**config.mk**
```make
export PLATFORM = asap7
export DESIGN_NAME = pipe_stage_buf
export DESIGN_NICKNAME = d
export VERILOG_FILES = /design/src/rtl/pipe_stage_buf_pkg.sv /design/src/rtl/pipe_stage_buf.sv
export SDC_FILE = /design/constraint.sdc
export NUM_CORES = 1
export LEC_CHECK = 0
export ABC_AREA = 0
export BUFFER_PORTS_ARGS = -buffer_cell BUFx2_ASAP7_75t_R
export CAP_MARGIN = 10
export CORE_ASPECT_RATIO = 2
export CORE_UTILIZATION = 57
export CORNER = TC
export DETAILED_ROUTE_END_ITERATION = 10
export PLACE_DENSITY = 0.82
export SYNTH_ARGS = -nofsm -noshare
export SYNTH_HDL_FRONTEND = slang
export SYNTH_SLANG_ARGS = --single-unit
```
**constraint.sdc**
```tcl
# times in ps, capacitances in fF
create_clock -name clk -period 640 [get_ports clk]
set_clock_uncertainty 15 [all_clocks]
set_input_delay 64 -clock clk [delete_from_list [all_inputs] [get_ports clk]]
set_output_delay 64 -clock clk [all_outputs]
set_load 1 [all_outputs]
```
**src/rtl/pipe_stage_buf_pkg.sv**
```systemverilog
// Shared pipeline payload field widths, pack offsets and per-boundary payload widths.
package pipe_stage_buf_pkg;

    // Stage payload field widths
    localparam int unsigned WORD_ADDR_BUS     = 30;
    localparam int unsigned DATA_WIDTH_INSN   = 32;
    localparam int unsigned DATA_WIDTH_ALU_OP = 4;
    localparam int unsigned DATA_WIDTH_MEM_OP = 2;
    localparam int unsigned DATA_WIDTH_GPR    = 32;

    // IF/ID pack offsets: {insn, pc}
    localparam int unsigned IF_ID_PC_LSB   = 0;
    localparam int unsigned IF_ID_INSN_LSB = IF_ID_PC_LSB + WORD_ADDR_BUS;
    localparam int unsigned IF_ID_PAYLOAD_W = IF_ID_INSN_LSB + DATA_WIDTH_INSN;

    // ID/EX pack offsets: {gpr_b, gpr_a, mem_op, alu_op, pc}
    localparam int unsigned ID_EX_PC_LSB     = 0;
    localparam int unsigned ID_EX_ALU_OP_LSB = ID_EX_PC_LSB + WORD_ADDR_BUS;
    localparam int unsigned ID_EX_MEM_OP_LSB = ID_EX_ALU_OP_LSB + DATA_WIDTH_ALU_OP;
    localparam int unsigned ID_EX_GPR_A_LSB  = ID_EX_MEM_OP_LSB + DATA_WIDTH_MEM_OP;
    localparam int unsigned ID_EX_GPR_B_LSB  = ID_EX_GPR_A_LSB + DATA_WIDTH_GPR;
    localparam int unsigned ID_EX_PAYLOAD_W  = ID_EX_GPR_B_LSB + DATA_WIDTH_GPR;

    // EX/MEM pack offsets: {store_data, alu_result, mem_op, pc}
    localparam int unsigned EX_MEM_PC_LSB     = 0;
    localparam int unsigned EX_MEM_MEM_OP_LSB = EX_MEM_PC_LSB + WORD_ADDR_BUS;
    localparam int unsigned EX_MEM_RESULT_LSB = EX_MEM_MEM_OP_LSB + DATA_WIDTH_MEM_OP;
    localparam int unsigned EX_MEM_STORE_LSB  = EX_MEM_RESULT_LSB + DATA_WIDTH_GPR;
    localparam int unsigned EX_MEM_PAYLOAD_W  = EX_MEM_STORE_LSB + DATA_WIDTH_GPR;

endpackage

```
**src/rtl/pipe_stage_buf.sv**
```systemverilog
// Elastic pipeline-stage register with valid/ready handshake, synchronous flush and
// optional two-entry skid storage (SKID=1) that decouples in_ready from out_ready.
module pipe_stage_buf
    import pipe_stage_buf_pkg::*;
#(
    parameter int unsigned PAYLOAD_W = 128,
    parameter bit          SKID      = 1'b1
) (
    input  logic                 clk,
    input  logic                 reset,
    input  logic                 flush,
    input  logic                 in_valid,
    output logic                 in_ready,
    input  logic [PAYLOAD_W-1:0] in_payload,
    output logic                 out_valid,
    input  logic                 out_ready,
    output logic [PAYLOAD_W-1:0] out_payload,
    output logic [1:0]           occupancy
);

    // Encoding equals occupancy so the state register drives it directly.
    typedef enum logic [1:0] {
        StEmpty = 2'd0,
        StOne   = 2'd1,
        StFull  = 2'd2
    } state_e;

    logic in_fire;
    logic out_fire;

    assign in_fire  = in_valid & in_ready;
    assign out_fire = out_valid & out_ready;

    if (SKID) begin : g_skid
        state_e               state_q, state_d;
        logic [PAYLOAD_W-1:0] main_q, main_d;
        logic [PAYLOAD_W-1:0] skid_q, skid_d;

        // Next-state and payload steering; flush overrides everything.
        always_comb begin
            state_d = state_q;
            main_d  = main_q;
            skid_d  = skid_q;
            unique case (state_q)
                StEmpty: begin
                    if (in_fire) begin
                        main_d  = in_payload;
                        state_d = StOne;
                    end
                end
                StOne: begin
                    if (in_fire && out_fire) begin
                        main_d = in_payload;
                    end else if (in_fire) begin
                        skid_d  = in_payload;
                        state_d = StFull;
                    end else if (out_fire) begin
                        state_d = StEmpty;
                    end
                end
                StFull: begin
                    if (out_fire) begin
                        main_d  = skid_q;
                        state_d = StOne;
                    end
                end
                default: state_d = StEmpty;
            endcase
            if (flush) begin
                // Same-cycle push is discarded; payload contents are don't-care once empty.
                state_d = StEmpty;
                main_d  = main_q;
                skid_d  = skid_q;
            end
        end

        // State and payload registers.
        always_ff @(posedge clk or negedge reset) begin
            if (!reset) begin
                state_q <= StEmpty;
                main_q  <= '0;
                skid_q  <= '0;
            end else begin
                state_q <= state_d;
                main_q  <= main_d;
                skid_q  <= skid_d;
            end
        end

        // in_ready comes from registered state only, no path from out_ready.
        always_comb begin
            in_ready    = (state_q != StFull);
            out_valid   = (state_q != StEmpty);
            out_payload = main_q;
            occupancy   = state_q;
        end
    end else begin : g_single
        logic                 valid_q, valid_d;
        logic [PAYLOAD_W-1:0] main_q, main_d;

        // Single-entry next state; a simultaneous push and pop replaces with no bubble.
        always_comb begin
            valid_d = valid_q;
            main_d  = main_q;
            if (flush) begin
                valid_d = 1'b0;
            end else if (in_fire) begin
                valid_d = 1'b1;
                main_d  = in_payload;
            end else if (out_fire) begin
                valid_d = 1'b0;
            end
        end

        // Valid flag and payload register.
        always_ff @(posedge clk or negedge reset) begin
            if (!reset) begin
                valid_q <= 1'b0;
                main_q  <= '0;
            end else begin
                valid_q <= valid_d;
                main_q  <= main_d;
            end
        end

        // Combinational in_ready: accept when empty or when draining this cycle.
        always_comb begin
            in_ready    = ~valid_q | out_ready;
            out_valid   = valid_q;
            out_payload = main_q;
            occupancy   = {1'b0, valid_q};
        end
    end

endmodule

```
Yosys cells after proc, flatten, opt, wreduce, memory -nomap -nowiden
Index checks and enable logic that the tools add are counted.

Reduce and logical (&&, ||, !) cells: 7. Multiplexer cells: 11. Bitwise logic cells: 4. Eq/ne operators: 10.

Operators with widths (number): two-way mux 128 bit (3); case mux 128 bit (3 select lines) (1); two-way mux 2 bit (6); inequality test 3 bit (second input constant) (3); inequality test 2 bit (second input constant) (4); AND reduction 4 bit (2); case mux 2 bit (3 select lines) (1); AND reduction 5 bit (1); inequality test 4 bit (second input constant) (1); nonzero test 3 bit (1); AND 1 bit (2); == test 2 x 1 -> 1 bit (second input constant) (1); == test 2 bit (second input constant) (1); zero test 2 bit (1); inverter 1 bit (2); nonzero test 2 bit (1); logical AND 1 bit (1).

Flip-flop bits (word level): 258. Logic and storage cells: 35. Input bits: 133. Output and inout port bits: 132.

Depth between registers and ports, before layout
Gate-level depths: netlist of run 1.

Depth after elaboration: 7. Depth in mapped cells: 8. Mapped depth without buffers: 4.

Worst setup path after synthesis of run 1
No wires, ideal clock.

Path kind: flip-flop to flip-flop. From: reg g_skid.state_q[1] (netlist: occupancy[1]). To: reg g_skid.main_q[81] (netlist: out_payload[81]). Path buffers: 2. Data required time: 601.5 ps. Period minus slack after synthesis: 266.9 ps. Setup slack: 373.1 ps. Stages on the path, launching flop included: 7. Setup time: 23.5 ps. Arrival time: 228.4 ps. Cells stage by stage: DFFASRHQNx1 -> NAND2x1 -> OA22x2 -> NOR2x1 -> BUFx3 -> BUFx3 -> AOI21x1.

Cells in the longest elaborated chain, start to end: 5. Elaborated cells on any way between the ends: 14. Those cells by class: eq/ne (6); mux (1); bitwise (2); reduce/logical (5).

Ends and longest elaborated chain: from (decl) (RTL line pipe_stage_buf.sv:35) `state_e state_q, state_d;`; from (signal assigned) (RTL line pipe_stage_buf.sv:80) `state_q <= StEmpty;`; from (signal assigned) (RTL line pipe_stage_buf.sv:84) `state_q <= state_d;`; inequality test 2 bit or nonzero test 2 bit (tied branches) (RTL line pipe_stage_buf.sv:92, pipe_stage_buf.sv:93); AND 1 bit (on tied branches) (RTL line pipe_stage_buf.sv:31, pipe_stage_buf.sv:32); logical AND 1 bit (RTL line pipe_stage_buf.sv:52) `if (in_fire && out_fire) begin`; inequality test 2 bit (no line); AND reduction 5 bit (no line); to (signal assigned) (RTL line pipe_stage_buf.sv:85) `main_q <= main_d;`; to (decl) (RTL line pipe_stage_buf.sv:36) `logic [PAYLOAD_W-1:0] main_q, main_d;`.

Several ways; a longest one is shown, not always the timed one. A chain may end at the register's enable or synchronous reset.

Worst setup path in the final report of run 1
From: reg g_skid.state_q[1] (netlist: occupancy[1]). To: out in_ready.

Cells in the longest elaborated chain, start to end: 1.

Ends and longest elaborated chain: inequality test 2 bit (RTL line pipe_stage_buf.sv:92) `in_ready = (state_q != StFull);`; to (decl) (RTL line pipe_stage_buf.sv:13) `output logic in_ready,`.

Every way passes these cells.

==> impl_results.md, run 1 <==
- Largest net degree at the start of global routing: 130
- Tcrit/Tclk final: 0.687
- Post-CTS Setup Repair Bufs: 0
- CP cell instances: INVx3 > NAND2x1 > BUFx2
- Post-DRT Antenna Nets: 0
- Final Routed Wirelength: about 4.4 mm
- Cells after synthesis: between 1,000 and 1,500
- Die width: around 15 um
- Max Clock Freq: ~2300 MHz
- # H-tree levels: 1
- Crit-path max cell delay: between 80 and 90 ps
- Most frequent cells in the layout: BUFx2, INVx1, DFFASRHQNx1, TIEHIx1, AO21x1
- GPL Wtd Cong: about 0.57
- DR iter-0 viols: 410
- Most common cell after layout, fill and taps aside: BUFx2
- Setup_tns: 0 ps
- Leak pwr: 158 nW
- Synth Register Bits: 258
- Total CTS buffers: 14
- Synth cell types: 19
- Grt total ovfl: 0
- Max clock buf depth: 3
- Worst-Skew Late Latency: 83 ps
- Max_slew headroom: -0.125
- Maxcap violations: 0
- Critical path fanouts, max: between 40 and 50
- CORE AREA: roughly 340 um^2
- Starting Density: 0.580
- P&R area growth vs syn: 21.6%
- Startpoint Class: flop
- CTS Sinks: 258
- First-pass GRT wire length: 7.04 mm
- CTS tree: done
- IO Port Bufs: about 260
- Maximum vdd ir drop: between 2 and 3 mV
- PwrDens: between 6000 and 7000 nW/um^2
- Hold WS: roughly 4.6 ps
- Critical hold path startpoint: in_payload[86]
- Synthesis Warnings: 1
- Setup violators final: 0
- WP data required: between 500 and 600 ps
- Crit. Startpoint: occupancy[1]
- 1st-pass router iterations: 4
- Critical path endpoint category: output pin
- Area of placed instances: ~220 um^2
- Residual DRC count: 0
- Slowest library cell on the worst path: NAND2x1
- Vias in the first global route: roughly 14,000
- Die height: ~28 um
- Routed vias/inst: 6.71
- Final min period: between 400 and 500 ps
- Post-Syn Area: 196 um^2
- CP Class: reg2out
- Syn_area_per_cell: 0.139 um^2
- Vias post-DR: between 10,000 and 15,000
- Die Area: approximately 430 um^2
- Rows: 96
- Post-synthesis sequential area ratio: 0.498
- Nets: about 2,100
- Drt wl/cell: roughly 2 um
- PostCTS Resize Cnt: 0
- Worst path buffer plus inverter count: 2
- HPWL after DPL: between 2 and 3 mm
- GRT Total Usage: 0.123
- Worst Hold Class: in2reg
- Share of layout cells above drive strength 1: 0.333
- Root Buffer: BUFx8
- IO Count: 265
- Total power: approximately 0.0014 W
- Violated checks: slew limit
- Unrepaired setup endpoints after global routing: false
- Final Instance Area: around 240 um^2
- Final Max Tran Viols: 60
- Clk slew on worst S/H paths: 19 ps
- # diodes: 0
- Final core occ: 0.705
- Worst r2r src: occupancy[1]
- Worst slew pin tran: 360 ps
- # fillers: approximately 1,600
- Final hold vios: 0
- Arrival @ worst endpoint: ~360 ps
- Status: complete, but fails checks
- Cell family with most CP delay: buffers and inverters
## what timing repair did
action | CTS | global route
endpoints found under the setup margin | 0 | 0
hold buffers | 132 | 7
hold endpoints to repair | 270 | 7
## Yosys cell counts
cell	count	area, um^2
BUFx2	67	4.88
TIEHIx1	1	0.0437
INVx1	260	11.4
DFFASRHQNx1	258	97.8
BUFx4f	3	0.350
NAND2x1	5	0.437
OA22x2	1	0.146
AOI21x1	128	14.9
AND3x1	129	11.3
BUFx3	28	2.45
BUFx12f	13	3.41
BUFx6f	3	0.437
OR3x1	1	0.0875
AO21x2	92	9.39
OA21x2	130	13.3
OAI21x1	1	0.117
AO21x1	165	14.4
AND4x1	1	0.102
NOR2x1	131	11.5
## through the flow
stage          cells  setup slack, ps
4_1_cts         2189              201
3_5_place_dp    2033              236
3_3_place_gp    2033              244
2_1_floorplan   1674              373
5_1_grt         2196              187
6_report        2196              200
## routing by layer
layer  vias up  global-route usage  routed length [um]
M4         114              0.0267                 563
M2        8039               0.283                1450
M1        5432                   -                   -
M6           0                   0                   0
M7           -                   0                   0
M3        1141               0.266                2290
M5           0              0.0248                 120
## report_power, final
group | total, W | switching, W | internal, W | leakage (nW)
sequential | 0.000672 | 0.0000807 | 0.000592 | 47.2
combinational | 0.000416 | 0.000189 | 0.000228 | 102
clock | 0.000346 | 0.000161 | 0.000186 | 8.73
## sequential cells by signal, indices dropped and copies added (netlist names)
name,flops
g_skid.skid_q,128
occupancy,2
out_payload,128
## final timing paths
check / end / slack, ps / cells past startpoint
worst max-delay path: in_ready / 200 / 3
worst min register to register: out_payload[21] / 55 / 2
worst max register to register: out_payload[41] / 217 / 5
max in group asynchronous: g_skid.skid_q[20] / 389 / 4
worst min-delay path: g_skid.skid_q[86] / 5 / 3
min in group asynchronous: out_payload[46] / 12 / 3
## area by class of cell
| class | instances | area [um^2] | share of cell area |
|---|---|---|---|
| Timing Repair Buffer | 420 | 31.3 | 0.131 |
| Multi-Input combinational cell | 784 | 75.7 | 0.317 |
| Tie cell | 258 | 11.3 | 0.0472 |
| Inverter | 260 | 11.4 | 0.0477 |
| Tap cell | 192 | 5.60 | 0.0234 |
| Sequential cell | 258 | 97.8 | 0.409 |
| Clock buffer | 24 | 5.77 | 0.0242 |
## cells by family after synthesis
group                  count (synthesis)  share of synthesized area
AOI/OAI and AO/OA                    517                      0.266
buffers and inverters                374                      0.117
and+or+nand+nor                      267                      0.119
DFF                                  258                      0.498
other                                  1                   0.000223
## tightest hold or removal path, stage by stage
cell    delay (ps)
BUFx2           15
BUFx2           18
AO21x1          21
Note: power is estimated with default switching activity, not from simulation.
==> inputs of run 2 (changes only) <==
==> constraint.sdc (replaced) <==
# times in ps, capacitances in fF
create_clock -name clk -period 420 [get_ports clk]
set_clock_uncertainty 15 [all_clocks]
set_input_delay 42 -clock clk [delete_from_list [all_inputs] [get_ports clk]]
set_output_delay 42 -clock clk [all_outputs]
set_load 1 [all_outputs]
==> impl_results.md, run 2 (same netlist as run 1, synthesis figures left out) <==
- Arrival @ worst endpoint: 459 ps (was 361 ps)
- Residual DRC count: 0 (unchanged)
- Die width: 15.1 um (unchanged)
- 1st-pass router iterations: 4 (unchanged)
- Setup violators final: 0 (unchanged)
- Worst slew pin tran: 351 ps (was 360 ps)
- Most frequent cells in the layout: BUFx2, INVx1, DFFASRHQNx1, TIEHIx1, AO21x1 (unchanged)
- Most common cell after layout, fill and taps aside: BUFx2 (unchanged)
- Final min period: roughly 420 ps
- CTS Sinks: 258 (unchanged)
- CP cell instances: NAND2x1 > OA22x2 > BUFx6f > OA21x2 > AOI21x1 (was INVx3 > NAND2x1 > BUFx2)
- Tcrit/Tclk final: 0.989
- Die height: 28.3 um (unchanged)
- Maximum vdd ir drop: 3.79 mV (was 2.55 mV)
- Final Routed Wirelength: 4.66 mm (was 4.42 mm)
- Max_slew headroom: -0.0975 (was -0.125)
- Total CTS buffers: 14 (unchanged)
- Max clock buf depth: 3 (unchanged)
- Root Buffer: BUFx8 (unchanged)
- First-pass GRT wire length: 7.53 mm (was 7.04 mm)
- # diodes: 0 (unchanged)
- Cts hold-fix bufs: 315 (was 132)
- Leak pwr: 172 nW (was 158 nW)
- Vias in the first global route: 15,000 (was 13,800)
- Routed vias/inst: 6.58 (was 6.71)
- Largest net degree at the start of global routing: 189 (was 130)
- Final Max Tran Viols: 47 (was 60)
- Grt total ovfl: 0 (unchanged)
- GPL Wtd Cong: 0.558 (was 0.566)
- Cell family with most CP delay: compound AO/OA/AOI/OAI gates (was buffers and inverters)
- Vias post-DR: 15,700 (was 14,700)
- Worst path buffer plus inverter count: 1 (was 2)
- Worst Hold Class: in2async (was in2reg)
- HPWL after DPL: 2.72 mm (was 2.73 mm)
- Critical path fanouts, max: 128 (was 46)
- Starting Density: 0.580 (unchanged)
- Unrepaired setup endpoints after global routing: false (unchanged)
- Max Clock Freq: ~2400 MHz
- Violated checks: slew limit (unchanged)
- # H-tree levels: 1 (unchanged)
- Crit-path max cell delay: 85 ps (was 89 ps)
- GRT Total Usage: 0.131 (was 0.123)
- Worst-Skew Late Latency: 83 ps (about the same)
- Startpoint Class: flop (unchanged)
- CORE AREA: 339 um^2 (unchanged)
- Cell Count, Final, Fillers Out: 2,388 (was 2,196)
- Dpl cells: 2,032 (was 2,033)
- Maxcap violations: 0 (unchanged)
- CP Class: reg2reg (was reg2out)
- Status: complete, but fails checks (unchanged)
- Final hold vios: 0 (unchanged)
- Nets: 2,322 (was 2,129)
- Critical path endpoint category: flop (was output pin)
- DR iter-0 viols: 414 (was 410)
- Post-DRT Antenna Nets: 0 (unchanged)
- IO Port Bufs: 264 (unchanged)
- Setup_tns: 0 ps (unchanged)
- Drt wl/cell: 1.95 um (was 2.01 um)
- WP data required: 463 ps (was 561 ps)
- CTS tree: done (unchanged)
- Rows: 96 (unchanged)
- IO Count: 265 (unchanged)
- Die Area: 427 um^2 (unchanged)
- Share of layout cells above drive strength 1: 0.392 (was 0.333)
- P&R area growth vs syn: 28.9% (was 21.6%)
- Clk slew on worst S/H paths: 19 ps (about the same)
- Slowest library cell on the worst path: DFFASRHQNx1 (was NAND2x1)
- PwrDens: 8810 nW/um^2 (was 6010 nW/um^2)
- Post-CTS Setup Repair Bufs: 0 (unchanged)
## run 2: layout make-up
type                            count  area [um^2]
Tie cell                          258         11.3
Timing Repair Buffer              613         46.1
Multi-Input combinational cell    784         75.7
Inverter                          260         11.4
Tap cell                          192         5.60
Sequential cell                   258         97.8
Fill cell                        1537         85.6
Clock buffer                       21         5.12
Clock inverter                      2        0.160
## run 2: layer usage
metal,vias up,wire (um),GRT usage
M7,-,0,0
M6,0,0,0
M5,0,120,0.0245
M4,127,610,0.0280
M3,1343,2470,0.295
M2,8423,1460,0.291
M1,5817,-,-
## run 2: power by group
group          switching, W  internal, W
sequential         0.000123     0.000901
combinational      0.000310     0.000399
clock              0.000245     0.000254
## run 2: worst paths after layout
path                       slack (ps)  depth (start not counted)       startpoint           endpoint
hold / removal                    0.7                          4            reset  g_skid.skid_q[33]
max in group asynchronous         326                          4            reset    out_payload[17]
setup / recovery                    4                          5     occupancy[1]    out_payload[43]
min in group clk                    1                          5   in_payload[52]    out_payload[52]
setup reg to reg                    4                          5     occupancy[1]    out_payload[43]
hold reg to reg                    55                          2  out_payload[33]    out_payload[33]
## run 2: per-stage QoR
stage / worst slack, ps / hold slack [ps] / power [W] / cell area [um^2] / util
finish: 4.49 / 0.743 / 0.00223 / 253 / 0.747
global route: 19.5 / 0.0188 / 0.00230 / 253 / 0.747
CTS: 50.4 / 0.0729 / 0.00222 / 252 / 0.744
detailed placement: 87.7 / 41.0 / 0.00165 / 223 / 0.660
global placement: 92.9 / 41.9 / 0.00163 / 223 / 0.660
floorplan: 153 / 5.84 / 0.00149 / 208 / -
## run 2: tightest hold or removal path: stages
cell,delay [ps]
BUFx2,13
BUFx2,16
BUFx8,23
BUFx10,36
==> inputs of run 3 (changes only) <==
--- a/config.mk
+++ b/config.mk
@@ -5,14 +5,15 @@
 export SDC_FILE = /design/constraint.sdc
 export NUM_CORES = 1
 export LEC_CHECK = 0
-export ABC_AREA = 0
+export ABC_AREA = 1
 export BUFFER_PORTS_ARGS = -buffer_cell BUFx2_ASAP7_75t_R
 export CAP_MARGIN = 10
 export CORE_ASPECT_RATIO = 2
+export CORE_MARGIN = 0.5
 export CORE_UTILIZATION = 57
 export CORNER = TC
 export DETAILED_ROUTE_END_ITERATION = 10
-export PLACE_DENSITY = 0.82
+export PLACE_DENSITY = 0.81
 export SYNTH_ARGS = -nofsm -noshare
 export SYNTH_HDL_FRONTEND = slang
 export SYNTH_SLANG_ARGS = --single-unit
==> impl_results.md, run 3 <==
- Status: complete, but fails checks (unchanged)
- Violated checks: hold timing (was slew limit)
- Maximum vdd ir drop: 4.31 mV (was 3.79 mV)
- Slowest library cell on the worst path: DFFASRHQNx1 (unchanged)
- Most frequent cells in the layout: BUFx2, NAND2x1, OAI21x1 (was BUFx2, INVx1, DFFASRHQNx1, TIEHIx1, AO21x1)
- Worst r2r src: occupancy[0] (was occupancy[1])
- Post-DRT Antenna Nets: 0 (unchanged)
- Worst reg2reg path depth: 8 (was 5)
- Syn_area_per_cell: 0.150 um^2 (was 0.139 um^2)
- Startpoint Class: flop (unchanged)
- Nets: 2,416 (was 2,322)
- Worst Hold Class: in2reg (was in2async)
- Unrepaired setup endpoints after global routing: false (unchanged)
- Synth cell types: 19 (unchanged)
- Sw power: 0.000934 W (was 0.000677 W)
- Grt total ovfl: 0 (unchanged)
- Die height: 28.3 um (about the same)
- Register area: 97.8 um^2 (unchanged)
- Crit path depth: 3 (was 5)
- Area of the multi-input gates: 97.9 um^2 (was 75.7 um^2)
- Combinational power share: 0.315 (was 0.318)
- Synth top area share: 0.461 (was 0.498)
- Final min period: 373 ps (was 416 ps)
- Tcrit/Tclk final: 0.887 (was 0.989)
- Residual DRC count: 0 (unchanged)
- P&R area growth vs syn: 31.1% (was 28.9%)
- Crit path to: in_ready (was out_payload[43])
- Setup_tns: 0 ps (unchanged)
- Share of layout cells above drive strength 1: 0.362 (was 0.392)
- Crit-path max cell delay: 95 ps (was 85 ps)
- IO Port Bufs: 264 (unchanged)
- Internal: 0.00168 W (was 0.00155 W)
- Worst path buffer plus inverter count: 2 (was 1)
- Die width: 14.6 um (was 15.1 um)
- Critical path fanouts, max: 73 (was 128)
- Worst slew pin tran: 208 ps (was 351 ps)
- Synthesis Warnings: 1 (unchanged)
- CP cell instances: NAND2x2 > BUFx10 > BUFx2 (was NAND2x1 > OA22x2 > BUFx6f > OA21x2 > AOI21x1)
- Cells after synthesis: 1,411 (was 1,417)
- Max clock buf depth: 3 (unchanged)
- Die Area: 414 um^2 (was 427 um^2)
- Most common cell after layout, fill and taps aside: BUFx2 (unchanged)
- Setup violators final: 0 (unchanged)
- DR top layer: M5 (unchanged)
- Clk slew on worst S/H paths: 27 ps (was 19 ps)
- Synth async-reset ratio: 1.00 (unchanged)
- Synth area leaders: DFFASRHQNx1, NAND2x1, OAI21x1 (was DFFASRHQNx1, AOI21x1, AO21x1)
- Commonest cells post-synth: NAND2x1, OAI21x1, DFFASRHQNx1 (was INVx1, DFFASRHQNx1, AO21x1)
- Hold WS: -1.80 ps (was 0.743 ps)
- Leak pwr: 195 nW (was 172 nW)
- # H-tree levels: 1 (unchanged)
- CTS tree: done (unchanged)
- DR iter-0 viols: 232 (was 414)
- Starting Density: 0.580 (about the same)
- Post-Syn Area: 212 um^2 (was 196 um^2)
- GPL Wtd Cong: 0.559 (was 0.558)
- Final Max Tran Viols: 0 (was 47)
- Most common cell in the netlist: NAND2x1 (was INVx1)
- Root Buffer: BUFx8 (unchanged)
- CTS Sinks: 258 (unchanged)
- CORE AREA: 366 um^2 (was 339 um^2)
- Arrival @ worst endpoint: 316 ps (was 459 ps)
- IO Count: 265 (unchanged)
- WP data required: 363 ps (was 463 ps)
- Clk pwr share: 0.199 (was 0.223)
- Max Clock Freq: 2680 MHz (was 2410 MHz)
- RR Endpoint: g_skid.skid_q[113] (was out_payload[43])
- Critical path endpoint category: output pin (was flop)
- Routed wl M3: 2.45 mm (was 2.47 mm)
- First-pass GRT wire length: 7.26 mm (was 7.53 mm)
- # diodes: 0 (unchanged)
- Drt wl/cell: 1.78 um (was 1.95 um)
- Largest net degree at the start of global routing: 129 (was 189)
- Total CTS buffers: 14 (unchanged)
- Crit. Startpoint: occupancy[0] (was occupancy[1])
- HPWL after DPL: 2.75 mm (was 2.72 mm)
- # fillers: 1,621 (was 1,537)
- Rows: 100 (was 96)
- Worst-Skew Late Latency: 85 ps (was 83 ps)
- 1st-pass router iterations: 4 (unchanged)
- Reg power frac: 0.485 (was 0.459)
- CP Class: reg2out (was reg2reg)
- GRT Total Usage: 0.132 (was 0.131)
- Post-synth top area cell: DFFASRHQNx1 (unchanged)
- Post-synthesis sequential area ratio: 0.461 (was 0.498)
- PwrDens: 9390 nW/um^2 (was 8810 nW/um^2)
- Maxcap violations: 0 (unchanged)
- Sw Ratio: 0.358 (was 0.304)
- Synth Register Bits: 258 (unchanged)
- Routed vias/inst: 6.26 (was 6.58)
- Final hold vios: 4 (was 0)
- Worst reg2reg setup slack: 56 ps (was 4 ps)
- Final Routed Wirelength: 4.44 mm (was 4.66 mm)
- M4 WL post-DR: 526 um (was 610 um)
- Vias in the first global route: 15,200 (was 15,000)
- Vias post-DR: 15,600 (was 15,700)
- Cell family with most CP delay: flip-flops (was compound AO/OA/AOI/OAI gates)
- Final core occ: 0.760 (was 0.747)
- Synth Flop Type: DFFASRHQNx1 (unchanged)
- DRT M2 WL: 1.33 mm (was 1.46 mm)
- Max_slew headroom: 0.349 (was -0.0975)
[run 3: cell types whose count changed after synthesis, moves of 92 or more]
cell / previous run / this run
AND3x1: 129 / 0
AO21x1: 165 / 1
AO21x2: 92 / 0
INVx1: 260 / 131
NAND2x1: 5 / 390
NOR2x1: 131 / 32
NOR2x2: 0 / 100
OA21x2: 130 / 0
OAI21x1: 1 / 260
[run 3: metrics by stage]
step | area [um^2] | total power [W] | std cells | setup WS, ps
3_3_place_gp | 243 | 0.00203 | 2065 | 85.5
2_1_floorplan | 223 | 0.00182 | 1668 | 157
6_report | 278 | 0.00261 | 2491 | 47.4
3_5_place_dp | 243 | 0.00205 | 2065 | 73.9
5_1_grt | 278 | 0.00269 | 2491 | 34.7
4_1_cts | 277 | 0.00261 | 2482 | 6.05
[run 3: how the worst min path moves through the flow]
| stage | cells past startpoint | end | start |
|---|---|---|---|
| 5_1_grt | 5 | g_skid.skid_q[103] | in_payload[103] |
| 3_5_place_dp | 1 | out_payload[19] | reset |
| 6_report | 6 | out_payload[9] | in_payload[9] |
| 2_1_floorplan | 0 | g_skid.skid_q[0] | reset |
| 3_3_place_gp | 1 | g_skid.skid_q[66] | g_skid.skid_q[66] |
| 4_1_cts | 6 | out_payload[42] | in_payload[42] |
[run 3: layout make-up]
cell class | instances | area share
tie cells | 258 | 0.0406
repair buffers | 699 | 0.194
well taps | 200 | 0.0210
flip-flops and latches | 258 | 0.352
clock buffers | 19 | 0.0181
clock inverters | 5 | 0.00184
inverters | 133 | 0.0212
multi-input cells | 919 | 0.352
[run 3: cell families after synthesis]
logic type,Yosys count,share of synthesized area
fa+ha+maj,1,0.000619
simple gates,525,0.245
flops,258,0.461
other cells,1,0.000206
compound gates,393,0.216
buf+inv,233,0.0771
[run 3: power groups by stage]
stage / Combinational [W] / Clock, W / Sequential (W)
2_1_floorplan: 0.000562 / 0 / 0.00126
3_3_place_gp: 0.000752 / 0 / 0.00128
3_5_place_dp: 0.000765 / 0 / 0.00129
4_1_cts: 0.000821 / 0.000523 / 0.00127
5_1_grt: 0.000870 / 0.000541 / 0.00128
6_report: 0.000823 / 0.000521 / 0.00127
[run 3: timing repair]
action | in CTS | in global routing
pin swaps | 0 | 1
gates cloned | 0 | 0
setup buffers | 1 | 2
endpoints found under the setup margin | 1 | 1
endpoints found under the hold margin | 330 | 8
hold buffers | 392 | 7
[run 3: metal layers]
metal  GRT usage  vias to the layer above
M5        0.0280                        0
M6             0                        0
M4        0.0282                      139
M2         0.290                     8512
M3         0.296                     1057
M7             0                        -
M1             -                     5886
[run 3: tightest hold or removal path, stage by stage]
cell and delay [ps]:
BUFx2 15, BUFx2 19, NAND2x1 12, OAI21x1 9
NAND2x1 11, NAND2x1 8
